This design was run with a modified .lib file in place of the original IHP SG13G2 PDK's. Gate delays, capacitances and power were changed (see the excerpt below), so these are not the results of the original IHP SG13G2. The PDK's .lef, .gds and wire RC files are unchanged.

===== src/rtl/haze_pkg.sv =====
// Shared types and constants for the haze-removal frame sequencer.
package haze_pkg;

  localparam int IMG_W_DEF = 512;
  localparam int IMG_H_DEF = 512;
  localparam int A_W       = 8;
  localparam int Q16_W     = 16;

  function automatic int pix_cnt_width(input int w, input int h);
    return $clog2(w * h + 1);
  endfunction

  localparam int PIX_CNT_W = pix_cnt_width(IMG_W_DEF, IMG_H_DEF);

  typedef enum logic [2:0] {
    IDLE     = 3'd0,
    CLR      = 3'd1,
    ALE_PASS = 3'd2,
    DRAIN    = 3'd3,
    LATCH    = 3'd4,
    REC_PASS = 3'd5,
    DONE     = 3'd6
  } state_t;

endpackage


===== src/rtl/haze_frame_ctrl_if.sv =====
// Streaming bus between the frame sequencer, frame source, estimator and recovery path.
interface haze_frame_ctrl_if;
  import haze_pkg::*;

  logic             src_valid;
  logic             src_ready;
  logic             src_restart;
  logic             ale_rst;
  logic             ale_valid;
  logic             ale_done;
  logic [A_W-1:0]   ale_a_r, ale_a_g, ale_a_b;
  logic [Q16_W-1:0] ale_inv_a_r, ale_inv_a_g, ale_inv_a_b;
  logic             rec_valid;
  logic             rec_ready;
  logic [A_W-1:0]   a_r, a_g, a_b;
  logic [Q16_W-1:0] inv_a_r, inv_a_g, inv_a_b;

  modport master (
    input  src_valid, ale_done, ale_a_r, ale_a_g, ale_a_b,
           ale_inv_a_r, ale_inv_a_g, ale_inv_a_b, rec_ready,
    output src_ready, src_restart, ale_rst, ale_valid, rec_valid,
           a_r, a_g, a_b, inv_a_r, inv_a_g, inv_a_b
  );

  modport slave (
    output src_valid, ale_done, ale_a_r, ale_a_g, ale_a_b,
           ale_inv_a_r, ale_inv_a_g, ale_inv_a_b, rec_ready,
    input  src_ready, src_restart, ale_rst, ale_valid, rec_valid,
           a_r, a_g, a_b, inv_a_r, inv_a_g, inv_a_b
  );

endinterface


===== src/rtl/haze_ctrl_wdt.sv =====
// Consecutive stall-cycle counter; trip fires on the LIMIT-th non-accept cycle of a pass.
module haze_ctrl_wdt #(
  parameter int LIMIT = 65535
) (
  input  logic clk,
  input  logic rst,
  input  logic en,
  input  logic accept,
  output logic trip
);
  localparam int CNT_W = $clog2(LIMIT + 1);

  logic [CNT_W-1:0] stall_cnt;

  always_ff @(posedge clk) begin
    if (rst || !en || accept) begin
      stall_cnt <= '0;
    end else if (stall_cnt != CNT_W'(LIMIT)) begin
      stall_cnt <= stall_cnt + CNT_W'(1);
    end
  end

  assign trip = en && !accept && (stall_cnt == CNT_W'(LIMIT - 1));

endmodule


===== src/rtl/haze_frame_ctrl.sv =====
// Two-pass frame sequencer: estimator pass, drain/latch of A and Inv_A, recovery pass.
// Optional stall watchdog enabled by defining HAZE_CTRL_WDT_EN.
module haze_frame_ctrl
  import haze_pkg::*;
#(
  parameter int IMG_W     = IMG_W_DEF,
  parameter int IMG_H     = IMG_H_DEF,
  parameter int ALE_LAT   = 2,
  parameter int WDT_LIMIT = 65535
) (
  input  logic               clk,
  input  logic               rst,
  input  logic               start,
  haze_frame_ctrl_if.master  bus,
  output logic               busy,
  output logic               frame_done,
  output logic               err
);
  localparam int N   = IMG_W * IMG_H;
  localparam int PCW = pix_cnt_width(IMG_W, IMG_H);
  localparam int DCW = (ALE_LAT > 1) ? $clog2(ALE_LAT) : 1;

  state_t         state, state_nxt;
  logic [PCW-1:0] pix_cnt;
  logic [DCW-1:0] drain_cnt;
  logic           accept, last_pix, last_drain, wdt_trip;

  assign accept     = bus.src_valid && bus.src_ready;
  assign last_pix   = accept && (pix_cnt == PCW'(N - 1));
  assign last_drain = (drain_cnt == DCW'(ALE_LAT - 1));

`ifdef HAZE_CTRL_WDT_EN
  haze_ctrl_wdt #(.LIMIT(WDT_LIMIT)) u_wdt (
    .clk    (clk),
    .rst    (rst),
    .en     ((state == ALE_PASS) || (state == REC_PASS)),
    .accept (accept),
    .trip   (wdt_trip)
  );
`else
  logic [31:0] unused_wdt_limit;
  assign unused_wdt_limit = WDT_LIMIT;
  assign wdt_trip = 1'b0;
`endif

  always_ff @(posedge clk) begin
    if (rst) state <= IDLE;
    else     state <= state_nxt;
  end

  always_comb begin
    state_nxt     = state;
    bus.src_ready = 1'b0;
    bus.ale_valid = 1'b0;
    bus.rec_valid = 1'b0;
    case (state)
      IDLE:     if (start) state_nxt = CLR;
      CLR:      state_nxt = ALE_PASS;
      ALE_PASS: begin
        bus.src_ready = 1'b1;
        bus.ale_valid = bus.src_valid;
        if (wdt_trip)      state_nxt = IDLE;
        else if (last_pix) state_nxt = DRAIN;
      end
      DRAIN:    if (last_drain) state_nxt = bus.ale_done ? LATCH : IDLE;
      LATCH:    state_nxt = REC_PASS;
      REC_PASS: begin
        bus.src_ready = bus.rec_ready;
        bus.rec_valid = bus.src_valid && bus.rec_ready;
        if (wdt_trip)      state_nxt = IDLE;
        else if (last_pix) state_nxt = DONE;
      end
      DONE:     state_nxt = IDLE;
      default:  state_nxt = IDLE;
    endcase
  end

  assign busy            = (state != IDLE);
  assign frame_done      = (state == DONE);
  assign bus.ale_rst     = (state == CLR);
  assign bus.src_restart = (state == CLR) || (state == LATCH);

  always_ff @(posedge clk) begin
    if (rst) begin
      pix_cnt   <= '0;
      drain_cnt <= '0;
      err       <= 1'b0;
    end else begin
      if (state == CLR || state == LATCH)                        pix_cnt <= '0;
      else if ((state == ALE_PASS || state == REC_PASS) && accept) pix_cnt <= pix_cnt + PCW'(1);
      drain_cnt <= (state == DRAIN) ? drain_cnt + DCW'(1) : '0;
      if (state == CLR)
        err <= 1'b0;
      else if ((state == DRAIN && last_drain && !bus.ale_done) || wdt_trip)
        err <= 1'b1;
    end
  end

  // Estimator results are held across aborted frames; only LATCH or reset changes them.
  always_ff @(posedge clk) begin
    if (rst) begin
      bus.a_r     <= '0;
      bus.a_g     <= '0;
      bus.a_b     <= '0;
      bus.inv_a_r <= '0;
      bus.inv_a_g <= '0;
      bus.inv_a_b <= '0;
    end else if (state == LATCH) begin
      bus.a_r     <= bus.ale_a_r;
      bus.a_g     <= bus.ale_a_g;
      bus.a_b     <= bus.ale_a_b;
      bus.inv_a_r <= bus.ale_inv_a_r;
      bus.inv_a_g <= bus.ale_inv_a_g;
      bus.inv_a_b <= bus.ale_inv_a_b;
    end
  end

endmodule


===== src/flat_wrapper.sv =====
// flat-port wrapper written by rule: the top's interface ports become plain ports
module haze_frame_ctrl_flat import haze_pkg::*;
#(
  parameter int IMG_W     = IMG_W_DEF,
  parameter int IMG_H     = IMG_H_DEF,
  parameter int ALE_LAT   = 2,
  parameter int WDT_LIMIT = 65535
)
  (clk, rst, start, busy, frame_done, err, bus_src_valid, bus_ale_done, bus_ale_a_r, bus_ale_a_g, bus_ale_a_b, bus_ale_inv_a_r, bus_ale_inv_a_g, bus_ale_inv_a_b, bus_rec_ready, bus_src_ready, bus_src_restart, bus_ale_rst, bus_ale_valid, bus_rec_valid, bus_a_r, bus_a_g, bus_a_b, bus_inv_a_r, bus_inv_a_g, bus_inv_a_b);
  haze_frame_ctrl_if bus_i ();
  input  logic clk;
  input  logic rst;
  input  logic start;
  output logic busy;
  output logic frame_done;
  output logic err;
  input wire logic [$bits(bus_i.src_valid)-1:0] bus_src_valid;
  input wire logic [$bits(bus_i.ale_done)-1:0] bus_ale_done;
  input wire logic [$bits(bus_i.ale_a_r)-1:0] bus_ale_a_r;
  input wire logic [$bits(bus_i.ale_a_g)-1:0] bus_ale_a_g;
  input wire logic [$bits(bus_i.ale_a_b)-1:0] bus_ale_a_b;
  input wire logic [$bits(bus_i.ale_inv_a_r)-1:0] bus_ale_inv_a_r;
  input wire logic [$bits(bus_i.ale_inv_a_g)-1:0] bus_ale_inv_a_g;
  input wire logic [$bits(bus_i.ale_inv_a_b)-1:0] bus_ale_inv_a_b;
  input wire logic [$bits(bus_i.rec_ready)-1:0] bus_rec_ready;
  output wire logic [$bits(bus_i.src_ready)-1:0] bus_src_ready;
  output wire logic [$bits(bus_i.src_restart)-1:0] bus_src_restart;
  output wire logic [$bits(bus_i.ale_rst)-1:0] bus_ale_rst;
  output wire logic [$bits(bus_i.ale_valid)-1:0] bus_ale_valid;
  output wire logic [$bits(bus_i.rec_valid)-1:0] bus_rec_valid;
  output wire logic [$bits(bus_i.a_r)-1:0] bus_a_r;
  output wire logic [$bits(bus_i.a_g)-1:0] bus_a_g;
  output wire logic [$bits(bus_i.a_b)-1:0] bus_a_b;
  output wire logic [$bits(bus_i.inv_a_r)-1:0] bus_inv_a_r;
  output wire logic [$bits(bus_i.inv_a_g)-1:0] bus_inv_a_g;
  output wire logic [$bits(bus_i.inv_a_b)-1:0] bus_inv_a_b;
  assign bus_i.src_valid = bus_src_valid;
  assign bus_i.ale_done = bus_ale_done;
  assign bus_i.ale_a_r = bus_ale_a_r;
  assign bus_i.ale_a_g = bus_ale_a_g;
  assign bus_i.ale_a_b = bus_ale_a_b;
  assign bus_i.ale_inv_a_r = bus_ale_inv_a_r;
  assign bus_i.ale_inv_a_g = bus_ale_inv_a_g;
  assign bus_i.ale_inv_a_b = bus_ale_inv_a_b;
  assign bus_i.rec_ready = bus_rec_ready;
  assign bus_src_ready = bus_i.src_ready;
  assign bus_src_restart = bus_i.src_restart;
  assign bus_ale_rst = bus_i.ale_rst;
  assign bus_ale_valid = bus_i.ale_valid;
  assign bus_rec_valid = bus_i.rec_valid;
  assign bus_a_r = bus_i.a_r;
  assign bus_a_g = bus_i.a_g;
  assign bus_a_b = bus_i.a_b;
  assign bus_inv_a_r = bus_i.inv_a_r;
  assign bus_inv_a_g = bus_i.inv_a_g;
  assign bus_inv_a_b = bus_i.inv_a_b;
  haze_frame_ctrl #(.IMG_W(IMG_W), .IMG_H(IMG_H), .ALE_LAT(ALE_LAT), .WDT_LIMIT(WDT_LIMIT)) u_core (.clk(clk), .rst(rst), .start(start), .bus(bus_i), .busy(busy), .frame_done(frame_done), .err(err));
endmodule

===== config.mk =====
export PLATFORM = ihp-sg13g2
export DESIGN_NAME = haze_frame_ctrl_flat
export DESIGN_NICKNAME = d
export VERILOG_FILES = /design/src/rtl/haze_pkg.sv /design/src/rtl/haze_frame_ctrl_if.sv /design/src/rtl/haze_ctrl_wdt.sv /design/src/rtl/haze_frame_ctrl.sv /design/src/flat_wrapper.sv
export SDC_FILE = /design/constraint.sdc
export NUM_CORES = 1
export LEC_CHECK = 0
export ABC_AREA = 1
export BUFFER_PORTS_ARGS = -buffer_cell sg13g2_buf_2
export CAP_MARGIN = 10
export CORE_MARGIN = 20
export CORE_UTILIZATION = 50
export CTS_BUF_LIST = sg13g2_buf_2 sg13g2_buf_4 sg13g2_buf_8
export CTS_CLUSTER_SIZE = 4
export DETAILED_ROUTE_END_ITERATION = 16
export HOLD_SLACK_MARGIN = 0.03
export LIB_FILES = /design/modified/sg13g2_stdcell_typ_1p20V_25C.lib
export PLACE_DENSITY = 0.8
export SYNTH_ARGS = -nofsm -noshare
export SYNTH_HDL_FRONTEND = slang
export SYNTH_HIERARCHICAL = 1
export SYNTH_SLANG_ARGS = --single-unit

===== constraint.sdc =====
create_clock -name clk -period 1.4 [get_ports clk]
set_input_delay 0.35 -clock clk [delete_from_list [all_inputs] [get_ports clk]]
set_output_delay 0.35 -clock clk [all_outputs]
set_load 0.05 [all_outputs]

===== ihp-sg13g2_excerpts/config.mk =====
# Excerpt of ihp-sg13g2/config.mk
# A value set with ?= is a default, which the design's own settings replace.
export DONT_USE_CELLS += \
sg13g2_lgcp_1 \
sg13g2_sighold \
sg13g2_slgcp_1 \
sg13g2_dfrbp_2
export CORE_MARGIN ?= 17.5
export PLACE_DENSITY ?= 0.65
export MIN_ROUTING_LAYER    ?= Metal2
export MAX_ROUTING_LAYER    ?= Metal5

===== ihp-sg13g2_excerpts/tech.lef =====
# Excerpt of ihp-sg13g2/lef/sg13g2_tech.lef
LAYER Metal2
  TYPE ROUTING ;
  DIRECTION VERTICAL ;
  PITCH 0.48 ;
  WIDTH 0.20 ;
END Metal2
LAYER Metal3
  TYPE ROUTING ;
  DIRECTION HORIZONTAL ;
  PITCH 0.42 ;
  WIDTH 0.20 ;
END Metal3
LAYER Metal4
  TYPE ROUTING ;
  DIRECTION VERTICAL ;
  PITCH 0.48 ;
  WIDTH 0.20 ;
END Metal4
LAYER Metal5
  TYPE ROUTING ;
  DIRECTION HORIZONTAL ;
  PITCH 0.42 ;
  WIDTH 0.20 ;
END Metal5
# Excerpt of ihp-sg13g2/lef/sg13g2_stdcell.lef
SITE CoreSite
  CLASS CORE ;
  SIZE 0.48 BY 3.78 ;
END CoreSite

===== ihp-sg13g2_excerpts/setRC.tcl =====
# Excerpt of ihp-sg13g2/setRC.tcl
# kohm/um and pF/um, for estimates until the routed wires are extracted.
set_layer_rc -layer Metal2 -resistance 2.53519E-03 -capacitance 1.69121E-04
set_layer_rc -layer Metal3 -resistance 1.54329E-03 -capacitance 1.82832E-04
set_layer_rc -layer Metal4 -resistance 6.31424E-04 -capacitance 1.66454E-04
set_layer_rc -layer Metal5 -resistance 6.84051E-04 -capacitance 8.57431E-05
set_wire_rc -signal -resistance 2.07259E-03 -capacitance 1.73072E-04
set_wire_rc -clock -resistance 2.48603E-03 -capacitance 1.44812E-04

===== ihp-sg13g2_excerpts/modified/cells.lib =====
/* Modified .lib (not the original IHP SG13G2 values) */
/* An excerpt, not the whole library; the values are the modified ones that the flow read. Cells:
   for some kinds of gate, the type with the most instances after synthesis (run 1). Some cells of
   the worst setup path after layout (run 1) are included. Delay tables are given for some arcs of
   that path, cut to the rows and columns near its slews and loads. Of an arc's conditions, only
   those that set its delay on the path are kept. Further tables are examples, with their first few
   index points only. Everything else is left out. */
/* /design/modified/sg13g2_stdcell_typ_1p20V_25C.lib (modified) */
library (sg13g2_stdcell_typ_1p20V_25C) {
  delay_model : table_lookup;
  capacitive_load_unit (1,pf);
  leakage_power_unit : "1pW";
  time_unit : "1ns";
  voltage_unit : "1V";
  nom_voltage : 1.2;
  power_lut_template (POWER_7x7ds1) {
    variable_1 : input_transition_time;
    variable_2 : total_output_net_capacitance;
  }
  lu_table_template (TIMING_DELAY_7x7ds1) {
    variable_1 : input_net_transition;
    variable_2 : total_output_net_capacitance;
  }
  power_lut_template (passive_POWER_7x1ds1) {
    variable_1 : input_transition_time;
  }
  cell (sg13g2_a21oi_1) {
    area : 9.072;
    cell_leakage_power : 87.0025;
    pin (Y) {
      direction : "output";
      function : "!((A1*A2)+B1)";
      timing () {
        related_pin : "A1";
        timing_sense : negative_unate;
        timing_type : combinational;
        cell_rise (TIMING_DELAY_7x7ds1) {
          index_1 ("0.0186, 0.0966, 0.174");
          index_2 ("0.001, 0.0234");
          values ( \
            "0.0422192, 0.160833", \
            "0.065383, 0.190046", \
            "0.0780629, 0.214607" \
          );
        }
      }
    }
    pin (A1) {
      direction : "input";
      capacitance : 0.00325503;
      rise_capacitance : 0.00322479;
      fall_capacitance : 0.00328527;
    }
    pin (A2) {
      direction : "input";
      capacitance : 0.00329345;
      rise_capacitance : 0.00334349;
      fall_capacitance : 0.00324341;
    }
    pin (B1) {
      direction : "input";
      capacitance : 0.00310855;
      rise_capacitance : 0.0031847;
      fall_capacitance : 0.00303241;
    }
  }
  cell (sg13g2_and2_1) {
    area : 9.072;
    cell_leakage_power : 101.831;
    pin (X) {
      direction : "output";
      function : "(A*B)";
      timing () {
        related_pin : "A";
        timing_sense : positive_unate;
        timing_type : combinational;
        cell_rise (TIMING_DELAY_7x7ds1) {
          index_1 ("0.0186, 0.0966, 0.174");
          index_2 ("0.001, 0.0234, 0.039");
          values ( \
            "0.0682864, 0.139134, 0.184149", \
            "0.101442, 0.173292, 0.218228", \
            "0.123199, 0.195901, 0.241069" \
          );
        }
      }
    }
    pin (A) {
      direction : "input";
      capacitance : 0.00185607;
      rise_capacitance : 0.00185739;
      fall_capacitance : 0.00185474;
    }
    pin (B) {
      direction : "input";
      capacitance : 0.00185137;
      rise_capacitance : 0.00189033;
      fall_capacitance : 0.0018124;
    }
  }
  cell (sg13g2_buf_1) {
    area : 7.2576;
    cell_leakage_power : 125.761;
    pin (X) {
      direction : "output";
      function : "A";
      internal_power () {
        related_pin : "A";
        rise_power (POWER_7x7ds1) {
          index_1 ("0.0186, 0.0966, 0.174");
          index_2 ("0.001, 0.0234, 0.039");
          values ( \
            "0.00845734, 0.00906414, 0.00904856", \
            "0.00805571, 0.00855308, 0.00866675", \
            "0.00811194, 0.0084768, 0.00848956" \
          );
        }
      }
    }
    pin (A) {
      direction : "input";
      capacitance : 0.00187861;
      rise_capacitance : 0.00190297;
      fall_capacitance : 0.00185426;
    }
  }
  cell (sg13g2_buf_2) {
    area : 9.072;
    pin (X) {
      direction : "output";
      function : "A";
      timing () {
        related_pin : "A";
        timing_sense : positive_unate;
        timing_type : combinational;
        cell_rise (TIMING_DELAY_7x7ds1) {
          index_1 ("0.0186, 0.0966");
          index_2 ("0.001, 0.0468");
          values ( \
            "0.0392478, 0.0883414", \
            "0.0654559, 0.115306" \
          );
        }
      }
    }
    pin (A) {
      direction : "input";
      capacitance : 0.00217399;
      rise_capacitance : 0.00221029;
      fall_capacitance : 0.00213768;
    }
  }
  cell (sg13g2_dfrbpq_1) {
    area : 48.9888;
    cell_leakage_power : 643.25;
    pin (Q) {
      direction : "output";
      function : "IQ";
      timing () {
        related_pin : "CLK";
        timing_sense : non_unate;
        timing_type : rising_edge;
        cell_rise (TIMING_DELAY_7x7ds1) {
          index_1 ("0.0186, 0.0966");
          index_2 ("0.001, 0.0234, 0.039");
          values ( \
            "0.0922241, 0.130718, 0.156274", \
            "0.114391, 0.153224, 0.178849" \
          );
        }
      }
    }
    pin (CLK) {
      direction : "input";
      capacitance : 0.00232653;
      rise_capacitance : 0.00249425;
      fall_capacitance : 0.00213085;
      internal_power () {
        rise_power (passive_POWER_7x1ds1) {
          index_1 ("0.0186, 0.0966");
          values ( \
            "0.0184482, 0.017803" \
          );
        }
      }
    }
    pin (D) {
      direction : "input";
      capacitance : 0.00119248;
      rise_capacitance : 0.00118401;
      fall_capacitance : 0.00120096;
    }
    pin (RESET_B) {
      direction : "input";
      capacitance : 0.00427279;
      rise_capacitance : 0.00428114;
      fall_capacitance : 0.00426584;
    }
    ff (IQ,IQN) {
      clear : "RESET_B'";
      clocked_on : "CLK";
      next_state : "D";
    }
  }
  cell (sg13g2_inv_1) {
    area : 5.4432;
    cell_leakage_power : 75.6038;
    pin (Y) {
      direction : "output";
      function : "!(A)";
      timing () {
        related_pin : "A";
        timing_sense : negative_unate;
        timing_type : combinational;
        cell_fall (TIMING_DELAY_7x7ds1) {
          index_1 ("0.0186, 0.0966");
          index_2 ("0.001, 0.0234, 0.039");
          values ( \
            "0.0157082, 0.0569971, 0.0842203", \
            "0.0313505, 0.0931015, 0.122831" \
          );
        }
      }
    }
    pin (A) {
      direction : "input";
      capacitance : 0.00278143;
      rise_capacitance : 0.00283162;
      fall_capacitance : 0.00273124;
    }
  }
  cell (sg13g2_nand2_1) {
    area : 7.2576;
    cell_leakage_power : 69.8712;
    pin (Y) {
      direction : "output";
      function : "!(A*B)";
    }
    pin (A) {
      direction : "input";
      capacitance : 0.00259734;
      rise_capacitance : 0.00263488;
      fall_capacitance : 0.0025598;
    }
    pin (B) {
      direction : "input";
      capacitance : 0.00268031;
      rise_capacitance : 0.00278643;
      fall_capacitance : 0.00257418;
    }
  }
  cell (sg13g2_nand2_2) {
    area : 10.8864;
    pin (Y) {
      direction : "output";
      function : "!(A*B)";
      timing () {
        related_pin : "A";
        timing_sense : negative_unate;
        timing_type : combinational;
        cell_fall (TIMING_DELAY_7x7ds1) {
          index_1 ("0.0186, 0.0966, 0.174");
          index_2 ("0.001, 0.0468");
          values ( \
            "0.0255383, 0.118208", \
            "0.0447711, 0.156294", \
            "0.0556226, 0.189376" \
          );
        }
      }
    }
    pin (A) {
      direction : "input";
      capacitance : 0.00503246;
      rise_capacitance : 0.0051158;
      fall_capacitance : 0.00494913;
    }
    pin (B) {
      direction : "input";
      capacitance : 0.00514182;
      rise_capacitance : 0.00535708;
      fall_capacitance : 0.00492655;
    }
  }
  cell (sg13g2_nor2_1) {
    area : 7.2576;
    cell_leakage_power : 67.9973;
    pin (Y) {
      direction : "output";
      function : "!(A+B)";
      internal_power () {
        related_pin : "B";
        rise_power (POWER_7x7ds1) {
          index_1 ("0.0186, 0.0966, 0.174");
          index_2 ("0.001, 0.0234, 0.039");
          values ( \
            "0.00261938, 0.0031093, 0.00311224", \
            "0.00252156, 0.00281228, 0.00285393", \
            "0.00270225, 0.00278635, 0.00280867" \
          );
        }
      }
    }
    pin (A) {
      direction : "input";
      capacitance : 0.00228051;
      rise_capacitance : 0.00225914;
      fall_capacitance : 0.00230189;
    }
    pin (B) {
      direction : "input";
      capacitance : 0.00218929;
      rise_capacitance : 0.00224458;
      fall_capacitance : 0.00213401;
    }
  }
  cell (sg13g2_nor2_2) {
    area : 10.8864;
    pin (Y) {
      direction : "output";
      function : "!(A+B)";
      timing () {
        related_pin : "B";
        timing_sense : negative_unate;
        timing_type : combinational;
        cell_fall (TIMING_DELAY_7x7ds1) {
          index_1 ("0.0186, 0.0966, 0.174");
          index_2 ("0.001, 0.0234, 0.039");
          values ( \
            "0.0128421, 0.0309468, 0.0422857", \
            "0.0251116, 0.0565824, 0.071136", \
            "0.0315782, 0.0733616, 0.0919776" \
          );
        }
      }
    }
    pin (A) {
      direction : "input";
      capacitance : 0.00435249;
      rise_capacitance : 0.0043182;
      fall_capacitance : 0.00438678;
    }
    pin (B) {
      direction : "input";
      capacitance : 0.00420324;
      rise_capacitance : 0.00431334;
      fall_capacitance : 0.00409313;
    }
  }
  cell (sg13g2_nor2b_2) {
    area : 12.7008;
    pin (Y) {
      direction : "output";
      function : "!(A+!B_N)";
      timing () {
        related_pin : "B_N";
        timing_sense : positive_unate;
        timing_type : combinational;
        cell_rise (TIMING_DELAY_7x7ds1) {
          index_1 ("0.0186, 0.0966");
          index_2 ("0.001, 0.0468");
          values ( \
            "0.0510622, 0.139088", \
            "0.0757796, 0.163883" \
          );
        }
      }
    }
    pin (A) {
      direction : "input";
      capacitance : 0.00425374;
      rise_capacitance : 0.00437098;
      fall_capacitance : 0.0041365;
    }
    pin (B_N) {
      direction : "input";
      capacitance : 0.00201035;
      rise_capacitance : 0.00204376;
      fall_capacitance : 0.00197694;
    }
  }
  cell (sg13g2_nor4_2) {
    area : 21.7728;
    pin (Y) {
      direction : "output";
      function : "!(A+B+C+D)";
      timing () {
        related_pin : "D";
        timing_sense : negative_unate;
        timing_type : combinational;
        cell_rise (TIMING_DELAY_7x7ds1) {
          index_1 ("0.0186, 0.0966");
          index_2 ("0.001, 0.0468, 0.078");
          values ( \
            "0.0404728, 0.220944, 0.341006", \
            "0.0562492, 0.237595, 0.358121" \
          );
        }
      }
    }
    pin (A) {
      direction : "input";
      capacitance : 0.00431916;
      rise_capacitance : 0.00426926;
      fall_capacitance : 0.00436905;
    }
    pin (B) {
      direction : "input";
      capacitance : 0.00428787;
      rise_capacitance : 0.00427486;
      fall_capacitance : 0.00430088;
    }
    pin (C) {
      direction : "input";
      capacitance : 0.00425404;
      rise_capacitance : 0.00427511;
      fall_capacitance : 0.00423298;
    }
    pin (D) {
      direction : "input";
      capacitance : 0.00415048;
      rise_capacitance : 0.00428901;
      fall_capacitance : 0.00401194;
    }
  }
  cell (sg13g2_tiehi) {
    area : 7.2576;
    cell_leakage_power : 74.9053;
    pin (L_HI) {
      direction : "output";
      function : "1";
    }
  }
  cell (sg13g2_xnor2_1) {
    area : 14.5152;
    cell_leakage_power : 251.249;
    pin (Y) {
      direction : "output";
      function : "!(A^B)";
      timing () {
        related_pin : "B";
        timing_sense : positive_unate;
        timing_type : combinational;
        when : "A";
        cell_rise (TIMING_DELAY_7x7ds1) {
          index_1 ("0.0186, 0.0966, 0.174");
          index_2 ("0.001, 0.0234");
          values ( \
            "0.0462889, 0.0917293", \
            "0.0682251, 0.11469", \
            "0.0827417, 0.129815" \
          );
        }
      }
    }
    pin (A) {
      direction : "input";
      capacitance : 0.00432878;
      rise_capacitance : 0.00435433;
      fall_capacitance : 0.00430322;
    }
    pin (B) {
      direction : "input";
      capacitance : 0.003918;
      rise_capacitance : 0.0039344;
      fall_capacitance : 0.0039016;
    }
  }
}

The following results are with the modified .lib, not the original.
# After elaboration in Yosys (flattened, before gate mapping)
# Cells that the tools add are included.
[totals]
regBits = 96
in_bits = 78
out_inout_bits = 80
[classes]
add_sub_neg = 2
n_eq_ne = 11
n_mux = 9
bitwise = 1
n_reduce_logical = 15
[op_table]
columns = ["operator", "n"]
rows = [
  ["19-bit by 1-bit adder with 19-bit output (second input constant)", 1],
  ["19-bit by 18-bit equality test with 1-bit output (second input constant)", 1],
  ["3-bit one-hot mux with 6 select lines", 1],
  ["3-bit two-way mux", 5],
  ["3-bit equality test (second input constant)", 3],
  ["3-bit by 2-bit equality test with 1-bit output (second input constant)", 2],
  ["1-bit logical AND", 6],
  ["2-bit by 1-bit inequality test with 1-bit output (second input constant)", 3],
  ["2-bit OR reduction", 3],
  ["4-bit AND reduction", 1],
  ["3-bit by 1-bit equality test with 1-bit output (second input constant)", 1],
  ["3-bit logical NOT", 1],
  ["3-bit nonzero test", 1],
  ["1-bit logical OR", 2],
  ["1-bit two-way mux", 2],
  ["2-bit inequality test (second input constant)", 1],
  ["1-bit one-hot mux with 2 select lines", 1],
  ["1-bit adder (second input constant)", 1],
  ["1-bit logical NOT", 1],
  ["1-bit NOT", 1],
]

# Depth between registers and ports, before layout
# Gate-level depths: netlist (run 1).
[depth]
word_depth = 6
depth_mapped = 14
mapped_depth_nobuf = 14

# Worst setup path before layout (run 1)
# OpenSTA, ideal clock, no wires.
[synth_path]
path_kind = "input to register"
startpoint = "in bus_src_valid"
endpoint = "reg u_core.pix_cnt[18]"
t_arrival_ns = 1.307
slack_ns = 0.025
cell_stages = 13
path_buffers = 0
cell_sequence = "inv_1 nor4_2 nor2_2 nor4_2 nand2_2 nor4_2 nand2_2 nor2b_2 nand2_2 nor3_2 nor2b_2 xnor2_1 nor2_1"
[synth_via]
elab_chain_len = 2
[synth_lines]
columns = ["item", "line_no", "source"]
rows = [
  ["start: declaration", "flat_wrapper.sv:17", "input wire logic [$bits(bus_i.src_valid)-1:0] bus_src_valid;"],
  ["1-bit logical AND", "haze_frame_ctrl.sv:28", "assign accept = bus.src_valid && bus.src_ready;"],
  ["1-bit logical AND", "haze_frame_ctrl.sv:90", "else if ((state == ALE_PASS || state == REC_PASS) && accept) pix_cnt <= pix_cnt + PCW'(1);"],
  ["end signal: assignment", "haze_frame_ctrl.sv:90", ""],
  ["end: declaration", "haze_frame_ctrl.sv:24", "logic [PCW-1:0] pix_cnt;"],
]
# No other way between the ends.
# A chain may end at the register's enable or synchronous reset.

# Final worst setup path (run 1)
# Ends and elaborated chain as after synthesis.

# The excerpt's cells in the synthesized netlist (run 1)
[synth_cell_usage]
columns = ["cell", "n", "area_um2"]
rows = [
  ["nor2_1", 181, 1313.6],
  ["dfrbpq_1", 96, 4702.9],
  ["inv_1", 32, 174.2],
  ["buf_1", 25, 181.4],
  ["nand2_1", 9, 65.3],
  ["nand2_2", 4, 43.5],
  ["a21oi_1", 4, 36.3],
  ["nor4_2", 3, 65.3],
  ["nor2b_2", 3, 38.1],
  ["xnor2_1", 1, 14.5],
  ["nor2_2", 1, 10.9],
  ["and2_1", 1, 9.1],
  ["tiehi", 1, 7.3],
  ["other types (7)", 115, 1077.7],
  ["total", 476, 7740.2],
]

# Cell delays on the worst setup path of the routed design (run 1)
# With extracted wires. A load is pins plus wire; the timer also models wire resistance, so a delay can differ from the table's value at that load.
[layout_launch]
path_kind = "input to register"
port_arrival_ns = 0.3500
[layout_path_arcs]
columns = ["cell", "pins", "edges", "input_wire_delay_ns", "input_transition_ns", "load_cap_pF", "cell_delay_ns", "out_arrival_ns"]
rows = [
  ["buf_2", "A -> X", "rise -> rise", 0.0001, 0.0001, 0.0077, 0.0402, 0.3902],
  ["inv_1", "A -> Y", "rise -> fall", 0.0001, 0.0184, 0.0155, 0.0422, 0.4325],
  ["nor4_2", "B -> Y", "fall -> rise", 0.0002, 0.0410, 0.0131, 0.1211, 0.5538],
  ["nor2_2", "B -> Y", "rise -> fall", 0.0002, 0.1074, 0.0206, 0.0547, 0.6087],
  ["nor4_2", "D -> Y", "fall -> rise", 0.0002, 0.0386, 0.0124, 0.0894, 0.6983],
  ["nand2_2", "A -> Y", "rise -> fall", 0.0001, 0.1060, 0.0131, 0.0763, 0.7747],
  ["nor4_2", "D -> Y", "fall -> rise", 0.0000, 0.0576, 0.0144, 0.1012, 0.8760],
  ["nand2_2", "A -> Y", "rise -> fall", 0.0003, 0.1147, 0.0086, 0.0666, 0.9429],
  ["nor2b_2", "A -> Y", "fall -> rise", 0.0000, 0.0482, 0.0120, 0.0472, 0.9902],
  ["nand2_2", "A -> Y", "rise -> fall", 0.0001, 0.0450, 0.0123, 0.0563, 1.0466],
  ["nor3_2", "C -> Y", "fall -> rise", 0.0002, 0.0467, 0.0113, 0.0660, 1.1128],
  ["nor2b_2", "B_N -> Y", "rise -> rise", 0.0001, 0.0686, 0.0080, 0.0804, 1.1934],
  ["xnor2_1", "B -> Y", "rise -> rise", 0.0001, 0.0333, 0.0028, 0.0540, 1.2474],
  ["nor2_1", "B -> Y", "rise -> fall", 0.0000, 0.0372, 0.0015, 0.0183, 1.2658],
]
[layout_path_end]
t_arrival_ns = 1.2658
t_required_ns = 1.5322
slack_ns = 0.2665

The following results are with the modified .lib, not the original.
==> results of run 1 <==
-- per-layer routing --
metal | wire length [µm] | up-vias
Metal1 | - | 2062
Metal3 | 7525 | 64
Metal5 | 0 | -
Metal2 | 8849 | 1640
Metal4 | 358 | 0
-- area by class of cell --
cell class                 count  area (µm²)  share of cell area, %
clock buffer                  17       391.9                  3.807
inverter                      33       181.4                  1.762
multi-input combinational    320        2644                  25.68
sequential                    96        4703                  45.68
tie                           96       696.7                  6.768
timing repair buffer         192        1678                  16.30
-- worst reg2reg max path, stage by stage (launching register included) --
cell	delay (ns)
dfrbpq_1	0.14
inv_1	0.07
nor4_2	0.13
nor2_2	0.05
nor4_2	0.09
nand2_2	0.08
nor4_2	0.10
nand2_2	0.07
nor2b_2	0.05
nand2_2	0.06
nor3_2	0.07
nor2b_2	0.08
xnor2_1	0.05
nor2_1	0.02
-- sequential cells by signal, indices dropped and copies added, names as in the netlist --
name                flops
u_core/bus.a_b          8
u_core/bus.a_g          8
u_core/bus.a_r          8
u_core/bus.inv_a_b     16
u_core/bus.inv_a_g     16
u_core/bus.inv_a_r     16
u_core/drain_cnt        1
u_core/err              1
u_core/pix_cnt         19
u_core/state            3
-- where the power goes --
part	internal [µW]	total [µW]	switching [µW]
clock	1260	1820	556
sequential	7590	7780	187
combinational	1140	3080	1940
-- cell families (layout without fill, tap and decap cells) --
group / count (synthesis) / in the layout / synth area share, %
simple gates: 314 / 314 / 33.36
flops: 96 / 96 / 60.76
buf+inv: 59 / 242 / 4.993
xor+xnor: 1 / 1 / 0.1875
other cells: 1 / 96 / 0.09377
compound gates: 5 / 5 / 0.6090
-- worst max path at each step --
stage,startpoint,endpoint,slack (ns),cells after the start
6_report,bus_src_valid,u_core/pix_cnt[18]$_SDFFE_PP0P_,0.27,14
5_1_grt,u_core/state[0]$_SDFFE_PP0P_,u_core/bus.a_g[0]$_SDFFE_PP0P_,0.18,10
4_1_cts,u_core/state[0]$_SDFFE_PP0P_,bus_src_restart,0.25,6
3_5_place_dp,bus_src_valid,u_core/pix_cnt[18]$_SDFFE_PP0P_,0.07,14
3_3_place_gp,bus_src_valid,u_core/pix_cnt[18]$_SDFFE_PP0P_,0.15,14
2_1_floorplan,bus_src_valid,u_core/pix_cnt[18]$_SDFFE_PP0P_,0.02,13
-- synthesized netlist by cell type, types with 2 or more instances --
| cell | instances | area, µm² |
|---|---|---|
| nor4_2 | 3 | 65.32 |
| nor2b_1 | 3 | 27.22 |
| nor3_2 | 2 | 32.66 |
| a21oi_1 | 4 | 36.29 |
| nor3_1 | 104 | 943.5 |
| dfrbpq_1 | 96 | 4703 |
| inv_1 | 32 | 174.2 |
| nand2_2 | 4 | 43.55 |
| nor4_1 | 3 | 32.66 |
| nor2_1 | 181 | 1314 |
| buf_1 | 25 | 181.4 |
| nor2b_2 | 3 | 38.10 |
| nand2_1 | 9 | 65.32 |
-- metrics by stage --
step           power [µW]  setup WS [ns]  util [%]  hold slack [ns]
6_report            12680         0.2665     68.73           0.1434
5_1_grt             13080         0.1787     68.73           0.1459
4_1_cts             12740         0.2519     68.73           0.1434
3_5_place_dp        10920        0.07178     66.11           0.1398
3_3_place_gp        10820         0.1520     66.11           0.1384
2_1_floorplan        9818        0.02455         -           0.1331
==> key figures, run 1 <==
Clocking
  – Total CTS buffers: 17
  – Max clock buf depth: 2
  – CTS tree: done
  – Cts repair resizes: 0
  – CTS Hold Bufs: 0
  – Root Buffer Master: buf_4
  – Clock Latency Late Sink: 0.20 ns
  – Post-CTS setup buffers: 0
  – # H-tree levels: 4
  – Clock sinks: 96
  – Reg clk slew, reported paths: 0.02 ns

Global route
  – First-pass GRT wire length: 25.47 mm
  – Metal3 Use GR: 13.15%
  – GRT Max-Usage Layer: Metal2
  – Pin count of the biggest net entering global routing: 17
  – Gr ovfl total: 0
  – Tot GR Track Use: 8.423%
  – Initial antenna violation count: 0
  – Metal2 Usage GRT: 21.32%
  – Metal4 Usage GRT: 0.1874%
  – Vias in the first global route: 3908

Detailed routing
  – Antenna-violating nets left: 0
  – Routed length per instance: 22.19 µm
  – DRT iter0 DRCs: 147
  – Total Wirelength: 16.73 mm
  – Via count: 3766
  – TritonRoute pass-1 iters: 4
  – Via density: 4.995
  – DRC Markers: 0

Final layout
  – Design Area, Final: 10290 µm²
  – Antenna fix cells: 0
  – Post-Layout Cell Count: 754
  – Commonest non-fill, non-tap cell in the layout: nor2_1
  – Final net count: 834
  – Fillers: 760
  – Most frequent cells in the layout: nor2_1 (181), buf_2 (157), nor3_1 (104), dfrbpq_1 (96), tiehi (96)
  – Share of layout cells above drive strength 1: 24.93%
  – Area growth from synthesis to final layout: 33.01%

Timing
  – Clk_skew: 0.002007 ns
  – Final Hold Fails: 0
  – Fin crit share: 80.97%
  – Fmax: 0.8822 GHz
  – Tmin final: 1.134 ns
  – Setup tns final: 0 ns
  – Worst-margin pin slew: 0.2232 ns
  – Final setup fails: 0
  – Setup repair after global routing missed its margin: no
  – Max-fanout violation count: 1
  – Final Max Slew Viols: 0
  – Relative slew slack: 91.10%

Setup path
  – Slowest cell on crit path: nor4_2
  – Reg2reg end: u_core/pix_cnt[18]$_SDFFE_PP0P_
  – Critical Path AT: 1.27 ns
  – CP peak stage delay: 0.12 ns
  – FF-to-FF Start: u_core/state[0]$_SDFFE_PP0P_
  – Path depth of the worst reg2reg path: 13
  – Bufs and invs on worst path: 2
  – Critical path type: in -> reg
  – Maximum fanout along the worst path: 6
  – Critical-path cell list: buf_2, inv_1, nor4_2, nor2_2, nor4_2, nand2_2, nor4_2, nand2_2, nor2b_2, nand2_2, nor3_2, nor2b_2, xnor2_1, nor2_1
  – Reg2Reg Setup Slack: 0.28 ns
  – Req. time, crit path: 1.53 ns
  – Worst setup EP type: flop
  – CP Launch Type: input pin
  – Delay-heaviest family, CP: simple AND/OR/NAND/NOR gates

Floorplan
  – Starting density of the core: 51.67%
  – Chip height: 164.4 µm
  – Io pins: 158
  – Tap Count: 0
  – Site Rows: 32
  – Core Footprint: 14980 µm²
  – Die area: 27030 µm²
  – Die Span X: 164.4 µm

Synth
  – Main synth FF type: dfrbpq_1
  – Seq/Total Area, Yosys: 60.76%
  – Yosys warnings: 4
  – Distinct cells, synth: 20
  – Cell Area, Synth: 7740 µm²
  – Synthesized area per cell: 16.26 µm²
  – Seq cells post-synth: 96
  – Syn Inst Count: 476

Hold path
  – Worst Hold End: u_core/drain_cnt$_SDFF_PP0_
  – Worst hold path class: reg -> reg
  – Worst hold stages: 1
  – Min-delay src: u_core/drain_cnt$_SDFF_PP0_

Pwr
  – Worst VDD drop: 24770 µV
  – Ratio of total power to cell area: 1232 nW/µm²
  – Leakage Power: 0.4168 µW

Place
  – Hpwl dp: 14.13 mm
  – DP Area: 9903 µm²
  – DP Cell Count: 737
  – GPL Wtd Cong: 0.5768
  – # port buffers: 157

Status
  – Failing checks: max-fanout violations
  – Status: finished with violations

Run
  – Max-Cap Viols: 0
(Power assumes the default switching activity.)
==> inputs of run 2 (changes only) <==
Clock period 1.4 ns to 1.15 ns, I/O delays scaled along.
The following results are with the modified .lib, not the original.
==> key figures, run 2 (synthesized netlist as in run 1, its figures left out) <==
Floorplan
  – Io pins: 158 (unchanged)
  – Die Span X: 164.4 µm (unchanged)
  – Starting density of the core: 51.67% (unchanged)
  – Core Footprint: 14980 µm² (unchanged)
  – Tap Count: 0 (unchanged)
  – Die area: 27030 µm² (unchanged)
  – Site Rows: 32 (unchanged)
  – Chip height: 164.4 µm (unchanged)

Clocking
  – CTS tree: done (unchanged)
  – CTS Hold Bufs: 0 (unchanged)
  – Root Buffer Master: buf_4 (unchanged)
  – # H-tree levels: 4 (unchanged)
  – Clock Latency Late Sink: 0.21 ns (was 0.20 ns)
  – Max clock buf depth: 2 (unchanged)
  – Total CTS buffers: 17 (unchanged)
  – Clock sinks: 96 (unchanged)
  – Reg clk slew, reported paths: 0.02 ns (about the same)

Detailed routing
  – Routed length per instance: 21.71 µm (was 22.19 µm)
  – TritonRoute pass-1 iters: 4 (unchanged)
  – Total Wirelength: 16.59 mm (was 16.73 mm)
  – Via count: 3766 (unchanged)
  – Antenna-violating nets left: 0 (unchanged)
  – Via density: 4.929 (was 4.995)
  – DRC Markers: 0 (unchanged)
  – DRT iter0 DRCs: 157 (was 147)

Setup path
  – CP Launch Type: flop (was input pin)
  – Origin of the worst setup path: u_core/state[0]$_SDFFE_PP0P_ (was bus_src_valid)
  – Req. time, crit path: 0.86 ns (was 1.53 ns)
  – Critical path type: reg -> out (was in -> reg)
  – Most Frequent Cell on Critical Path: inv_1
  – Maximum fanout along the worst path: 6 (unchanged)
  – Critical-path cell list: inv_1, nor3_1, nor2_1, inv_1, buf_2 (was buf_2, inv_1, nor4_2, nor2_2, nor4_2, nand2_2, nor4_2, nand2_2, nor2b_2, nand2_2, nor3_2, nor2b_2, xnor2_1, nor2_1)
  – Worst setup EP type: primary output (was flop)
  – Slowest cell on crit path: nor3_1 (was nor4_2)
  – Path depth of the worst reg2reg path: 14 (was 13)
  – Reg2Reg Setup Slack: 0.16 ns (was 0.28 ns)
  – Critical Path AT: 0.75 ns (was 1.27 ns)
  – Crit path to: bus_src_restart (was u_core/pix_cnt[18]$_SDFFE_PP0P_)
  – Reg2reg end: u_core/state[1]$_SDFFE_PP0P_ (was u_core/pix_cnt[18]$_SDFFE_PP0P_)
  – CP peak stage delay: 0.16 ns (was 0.12 ns)
  – FF-to-FF Start: u_core/pix_cnt[3]$_SDFFE_PP0P_ (was u_core/state[0]$_SDFFE_PP0P_)

Status
  – Status: finished with violations (unchanged)
  – Failing checks: max-fanout violations (unchanged)

Global route
  – Pin count of the biggest net entering global routing: 17 (unchanged)
  – Gr ovfl total: 0 (unchanged)
  – Vias in the first global route: 3857 (was 3908)
  – First-pass GRT wire length: 25.40 mm (was 25.47 mm)
  – Initial antenna violation count: 0 (unchanged)
  – Tot GR Track Use: 8.434% (was 8.423%)

Hold path
  – Worst hold path class: reg -> reg (unchanged)

Final layout
  – Area growth from synthesis to final layout: 34.39% (was 33.01%)
  – Largest register by flop count: u_core/pix_cnt (unchanged)
  – Antenna fix cells: 0 (unchanged)
  – Fillers: 752 (was 760)
  – Design Area, Final: 10400 µm² (was 10290 µm²)
  – Share of layout cells above drive strength 1: 25.39% (was 24.93%)
  – Commonest non-fill, non-tap cell in the layout: nor2_1 (unchanged)
  – Fin util: 69.44% (was 68.73%)
  – Final net count: 844 (was 834)
  – Max reg flops: 19 (unchanged)
  – Most frequent cells in the layout: nor2_1 (180), buf_2 (158), nor3_1 (104), dfrbpq_1 (96), tiehi (96) (was nor2_1 (181), buf_2 (157), nor3_1 (104), dfrbpq_1 (96), tiehi (96))

Pwr
  – Power consumption: 15470 µW (was 12680 µW)
  – Cell-internal power: 12200 µW (was 10000 µW)
  – Clock power frac: 14.3% (about the same)
  – Worst VDD drop: 22280 µV (was 24770 µV)
  – Ratio of total power to cell area: 1487 nW/µm² (was 1232 nW/µm²)
  – Sequential power share: 61.3% (about the same)
  – Comb power frac: 24.4% (was 24.3%)
  – Sw Pwr: 3271 µW (was 2682 µW)
  – Sw Share: 21.14% (about the same)
  – Leakage Power: 0.4139 µW (was 0.4168 µW)

Place
  – DP Area: 9992 µm² (was 9903 µm²)
  – GPL Wtd Cong: 0.5813 (was 0.5768)
  – Hpwl dp: 13.83 mm (was 14.13 mm)
  – # port buffers: 157 (unchanged)

Timing
  – Worst-margin pin slew: 0.1929 ns (was 0.2232 ns)
  – Clk_skew: 0.001861 ns (was 0.002007 ns)
  – Final Max Slew Viols: 0 (unchanged)
  – Relative slew slack: 92.31% (was 91.10%)
  – Tmin final: 1.041 ns
  – Fmax: 0.9603 GHz
  – Final setup fails: 0 (unchanged)
  – Max-fanout violation count: 1 (unchanged)
  – Setup repair after global routing missed its margin: no (unchanged)
  – Final Hold Fails: 0 (unchanged)
  – Fin crit share: 90.55%

Run
  – Max-Cap Viols: 0 (unchanged)
[run 2: changes by cell type in the layout (fill, tap and decap cells not counted)]
cell,before,now
buf_1,35,44
inv_1,32,30
buf_2,157,158
inv_2,1,2
inv_8,0,1
nand2_1,9,8
nand2_2,4,5
nor2_1,181,180
nor2_2,1,2
nor4_1,3,2
nor4_2,3,4
[run 2: how the worst min path moves through the flow]
stage | from | endpoint | slack, ns | cells after the start
global placement | u_core/drain_cnt$_SDFF_PP0_ | u_core/drain_cnt$_SDFF_PP0_ | 0.14 | 1
floorplan | u_core/drain_cnt$_SDFF_PP0_ | u_core/drain_cnt$_SDFF_PP0_ | 0.13 | 1
global route | u_core/drain_cnt$_SDFF_PP0_ | u_core/drain_cnt$_SDFF_PP0_ | 0.15 | 1
detailed placement | u_core/drain_cnt$_SDFF_PP0_ | u_core/drain_cnt$_SDFF_PP0_ | 0.14 | 1
finish | u_core/drain_cnt$_SDFF_PP0_ | u_core/drain_cnt$_SDFF_PP0_ | 0.14 | 1
CTS | u_core/drain_cnt$_SDFF_PP0_ | u_core/drain_cnt$_SDFF_PP0_ | 0.14 | 1
[run 2: repair_timing]
item / CTS / global route
setup buffers: 0 / 0
resized for setup: 0 / 3
endpoints found under the setup margin: 0 / 3
[run 2: per-stage QoR]
stage | std cells | setup WS, ns | hold WS [ns] | setup TNS [ns]
6_report | 764 | 0.1087 | 0.1440 | 0
3_5_place_dp | 747 | 0.03569 | 0.1393 | 0
3_3_place_gp | 747 | 0.05149 | 0.1396 | 0
2_1_floorplan | 571 | -0.1452 | 0.1331 | -0.3338
5_1_grt | 764 | 0.01996 | 0.1524 | 0
4_1_cts | 764 | 0.05522 | 0.1436 | 0
[run 2: area by class of cell]
cell class / instances / area [µm²] / area share [%]
Multi-Input combinational cell: 320 / 2662 / 25.59
Timing Repair Buffer: 202 / 1753 / 16.85
Tie cell: 96 / 696.7 / 6.698
Inverter: 33 / 196.0 / 1.884
Clock buffer: 17 / 391.9 / 3.768
Sequential cell: 96 / 4703 / 45.21
[run 2: layer usage]
metal   track usage, %  wire (µm)  up-vias
Metal4               0        274        0
Metal1               -          -     2086
Metal3           11.94       6497       64
Metal5               0          0        -
Metal2           23.12       9818     1616
[run 2: critical path: cells and delay by family, from the launching register on]
family        cells  cell delay [ns]
simple gates      2             0.22
buf+inv           3             0.19
flops             1             0.14
[run 2: power groups by stage]
| stage | Clock [µW] | Combinational [µW] | Sequential (µW) |
|---|---|---|---|
| CTS | 2260 | 3780 | 9480 |
| finish | 2220 | 3770 | 9480 |
| global route | 2380 | 4070 | 9530 |
| global placement | 0 | 3680 | 9510 |
| floorplan | 0 | 1440 | 10500 |
| detailed placement | 0 | 3770 | 9530 |
==> inputs of run 3 (changes only) <==
Settings changed: REMOVE_ABC_BUFFERS from default to 1.
The following results are with the modified .lib, not the original.
==> key figures, run 3 (synthesized netlist as in run 1, its figures left out) <==
Status
  – Status: finished with violations (unchanged)
  – Failing checks: max-fanout violations (unchanged)

Detailed routing
  – DRC Markers: 0 (unchanged)
  – Metal4 WL: 196 µm (was 274 µm)
  – DRT iter0 DRCs: 169 (was 157)
  – DR top layer: Metal5 (was Metal4)
  – Via count: 3786 (was 3766)
  – Wire length on Metal2: 9.403 mm (was 9.818 mm)
  – Antenna-violating nets left: 0 (unchanged)
  – Via density: 4.955 (was 4.929)
  – Routed length per instance: 22.20 µm (was 21.71 µm)
  – TritonRoute pass-1 iters: 4 (unchanged)
  – Routed length on Metal3: 7.346 mm (was 6.497 mm)
  – Total Wirelength: 16.96 mm (was 16.59 mm)

Final layout
  – Commonest non-fill, non-tap cell in the layout: nor2_1 (unchanged)
  – Area growth from synthesis to final layout: 34.20% (was 34.39%)
  – Final net count: 844 (unchanged)
  – Most frequent cells in the layout: nor2_1 (181), buf_2 (160), nor3_1 (104), dfrbpq_1 (96), tiehi (96) (was nor2_1 (180), buf_2 (158), nor3_1 (104), dfrbpq_1 (96), tiehi (96))
  – Area of the multi-input gates: 2658 µm² (was 2662 µm²)
  – Max reg flops: 19 (unchanged)
  – Largest register by flop count: u_core/pix_cnt (unchanged)
  – Fillers: 755 (was 752)
  – Sequential Area: 4703 µm² (unchanged)
  – Antenna fix cells: 0 (unchanged)
  – Share of layout cells above drive strength 1: 25.26% (was 25.39%)

Timing
  – Setup tns final: 0 ns (unchanged)
  – Fmax: 0.9795 GHz (was 0.9603 GHz)
  – Max-fanout violation count: 1 (unchanged)
  – Fin crit share: 88.78% (was 90.55%)
  – Setup repair after global routing missed its margin: no (unchanged)
  – Worst setup margin: 0.1291 ns (was 0.1087 ns)
  – Worst-margin pin slew: 0.1951 ns (was 0.1929 ns)
  – Final setup fails: 0 (unchanged)
  – Clk_skew: 0.002078 ns (was 0.001861 ns)
  – Tmin final: 1.021 ns (was 1.041 ns)
  – Final Max Slew Viols: 0 (unchanged)
  – Relative slew slack: 92.22% (was 92.31%)
  – Final Hold Fails: 0 (unchanged)

Setup path
  – Critical Path AT: 1.16 ns (was 0.75 ns)
  – Worst setup EP type: flop (was primary output)
  – Critical path type: reg -> reg (was reg -> out)
  – Req. time, crit path: 1.29 ns (was 0.86 ns)
  – Maximum fanout along the worst path: 5 (was 6)
  – CP Launch Type: flop (unchanged)

Floorplan
  – Die area: 27030 µm² (unchanged)
  – Io pins: 158 (unchanged)
  – Tap Count: 0 (unchanged)
  – Starting density of the core: 51.67% (unchanged)
  – Chip height: 164.4 µm (unchanged)
  – Core Footprint: 14980 µm² (unchanged)
  – Die Span X: 164.4 µm (unchanged)
  – Site Rows: 32 (unchanged)

Global route
  – First-pass GRT wire length: 25.80 mm (was 25.40 mm)
  – Pin count of the biggest net entering global routing: 17 (unchanged)
  – Vias in the first global route: 3989 (was 3857)
  – Initial antenna violation count: 0 (unchanged)
  – Gr ovfl total: 0 (unchanged)
  – Tot GR Track Use: 8.527% (was 8.434%)

Pwr
  – Leakage Power: 0.4119 µW (was 0.4139 µW)
  – Ratio of total power to cell area: 1491 nW/µm² (was 1487 nW/µm²)
  – Worst VDD drop: 19290 µV (was 22280 µV)

Place
  – Hpwl dp: 14.24 mm (was 13.83 mm)
  – Dpl ws: -0.01582 ns (was 0.03569 ns)
  – # port buffers: 157 (unchanged)
  – GPL Wtd Cong: 0.5941 (was 0.5813)

Clocking
  – Clock Latency Late Sink: 0.20 ns (was 0.21 ns)
  – CTS Hold Bufs: 0 (unchanged)
  – Reg clk slew, reported paths: 0.02 ns (about the same)
  – CTS tree: done (unchanged)
  – Total CTS buffers: 17 (unchanged)
  – Max clock buf depth: 2 (unchanged)
  – Clock sinks: 96 (unchanged)
  – Root Buffer Master: buf_4 (unchanged)
  – # H-tree levels: 4 (unchanged)

Hold path
  – Worst hold path class: reg -> reg (unchanged)

Run
  – Max-Cap Viols: 0 (unchanged)
run 3: area by class of cell:
type                            instances  share of cell area (%)
Clock buffer                           17                   3.773
Timing Repair Buffer                  202                   16.91
Inverter                               33                   1.747
Sequential cell                        96                   45.28
Multi-Input combinational cell        320                   25.59
Tie cell                               96                   6.707
run 3: report_power, final:
part | switching, µW | internal, µW
Sequential | 244 | 9250
Clock | 686 | 1540
Combinational | 2340 | 1440
Total | 3270 | 12200
run 3: per-stage QoR:
stage / instance area [µm²] / cells / hold slack [ns] / power (µW) / utilization (%)
final: 10390 / 764 / 0.1449 / 15490 / 69.34
after global routing: 10390 / 764 / 0.1536 / 15980 / 69.34
after floorplan: 8225 / 545 / 0.1331 / 11870 / -
after detailed placement: 9981 / 747 / 0.1417 / 13330 / 66.63
after global placement: 9981 / 747 / 0.1385 / 13220 / 66.63
after CTS: 10370 / 764 / 0.1449 / 15550 / 69.25
run 3: worst max-delay path: stages, from the launching register on:
cell	delay (ns)
dfrbpq_1	0.13
inv_2	0.05
nor3_2	0.07
nor2b_2	0.09
nor2_2	0.03
nor4_2	0.08
nand2_2	0.06
nor4_2	0.08
nand2_2	0.06
nor2b_2	0.05
nand2_2	0.06
nor3_2	0.07
nor2b_2	0.08
xnor2_1	0.06
nor2_1	0.02
run 3: worst paths after layout:
| check | from | end | slack (ns) | depth (start not counted) |
|---|---|---|---|---|
| setup reg to reg | u_core/state[1]$_SDFFE_PP0P_ | u_core/pix_cnt[18]$_SDFFE_PP0P_ | 0.13 | 14 |
| hold reg to reg | u_core/drain_cnt$_SDFF_PP0_ | u_core/drain_cnt$_SDFF_PP0_ | 0.14 | 1 |
| setup / recovery | u_core/state[1]$_SDFFE_PP0P_ | u_core/pix_cnt[18]$_SDFFE_PP0P_ | 0.13 | 14 |
| hold / removal | u_core/drain_cnt$_SDFF_PP0_ | u_core/drain_cnt$_SDFF_PP0_ | 0.14 | 1 |
run 3: what timing repair did:
action,4_1_cts,5_1_grt
gates resized for setup,0,2
setup endpoints to repair,0,3
setup buffers,0,0
run 3: layer usage:
metal	up-vias	global-route usage, %
Metal1	2079	-
Metal2	1654	21.30
Metal3	49	13.67
Metal4	4	0
Metal5	-	0
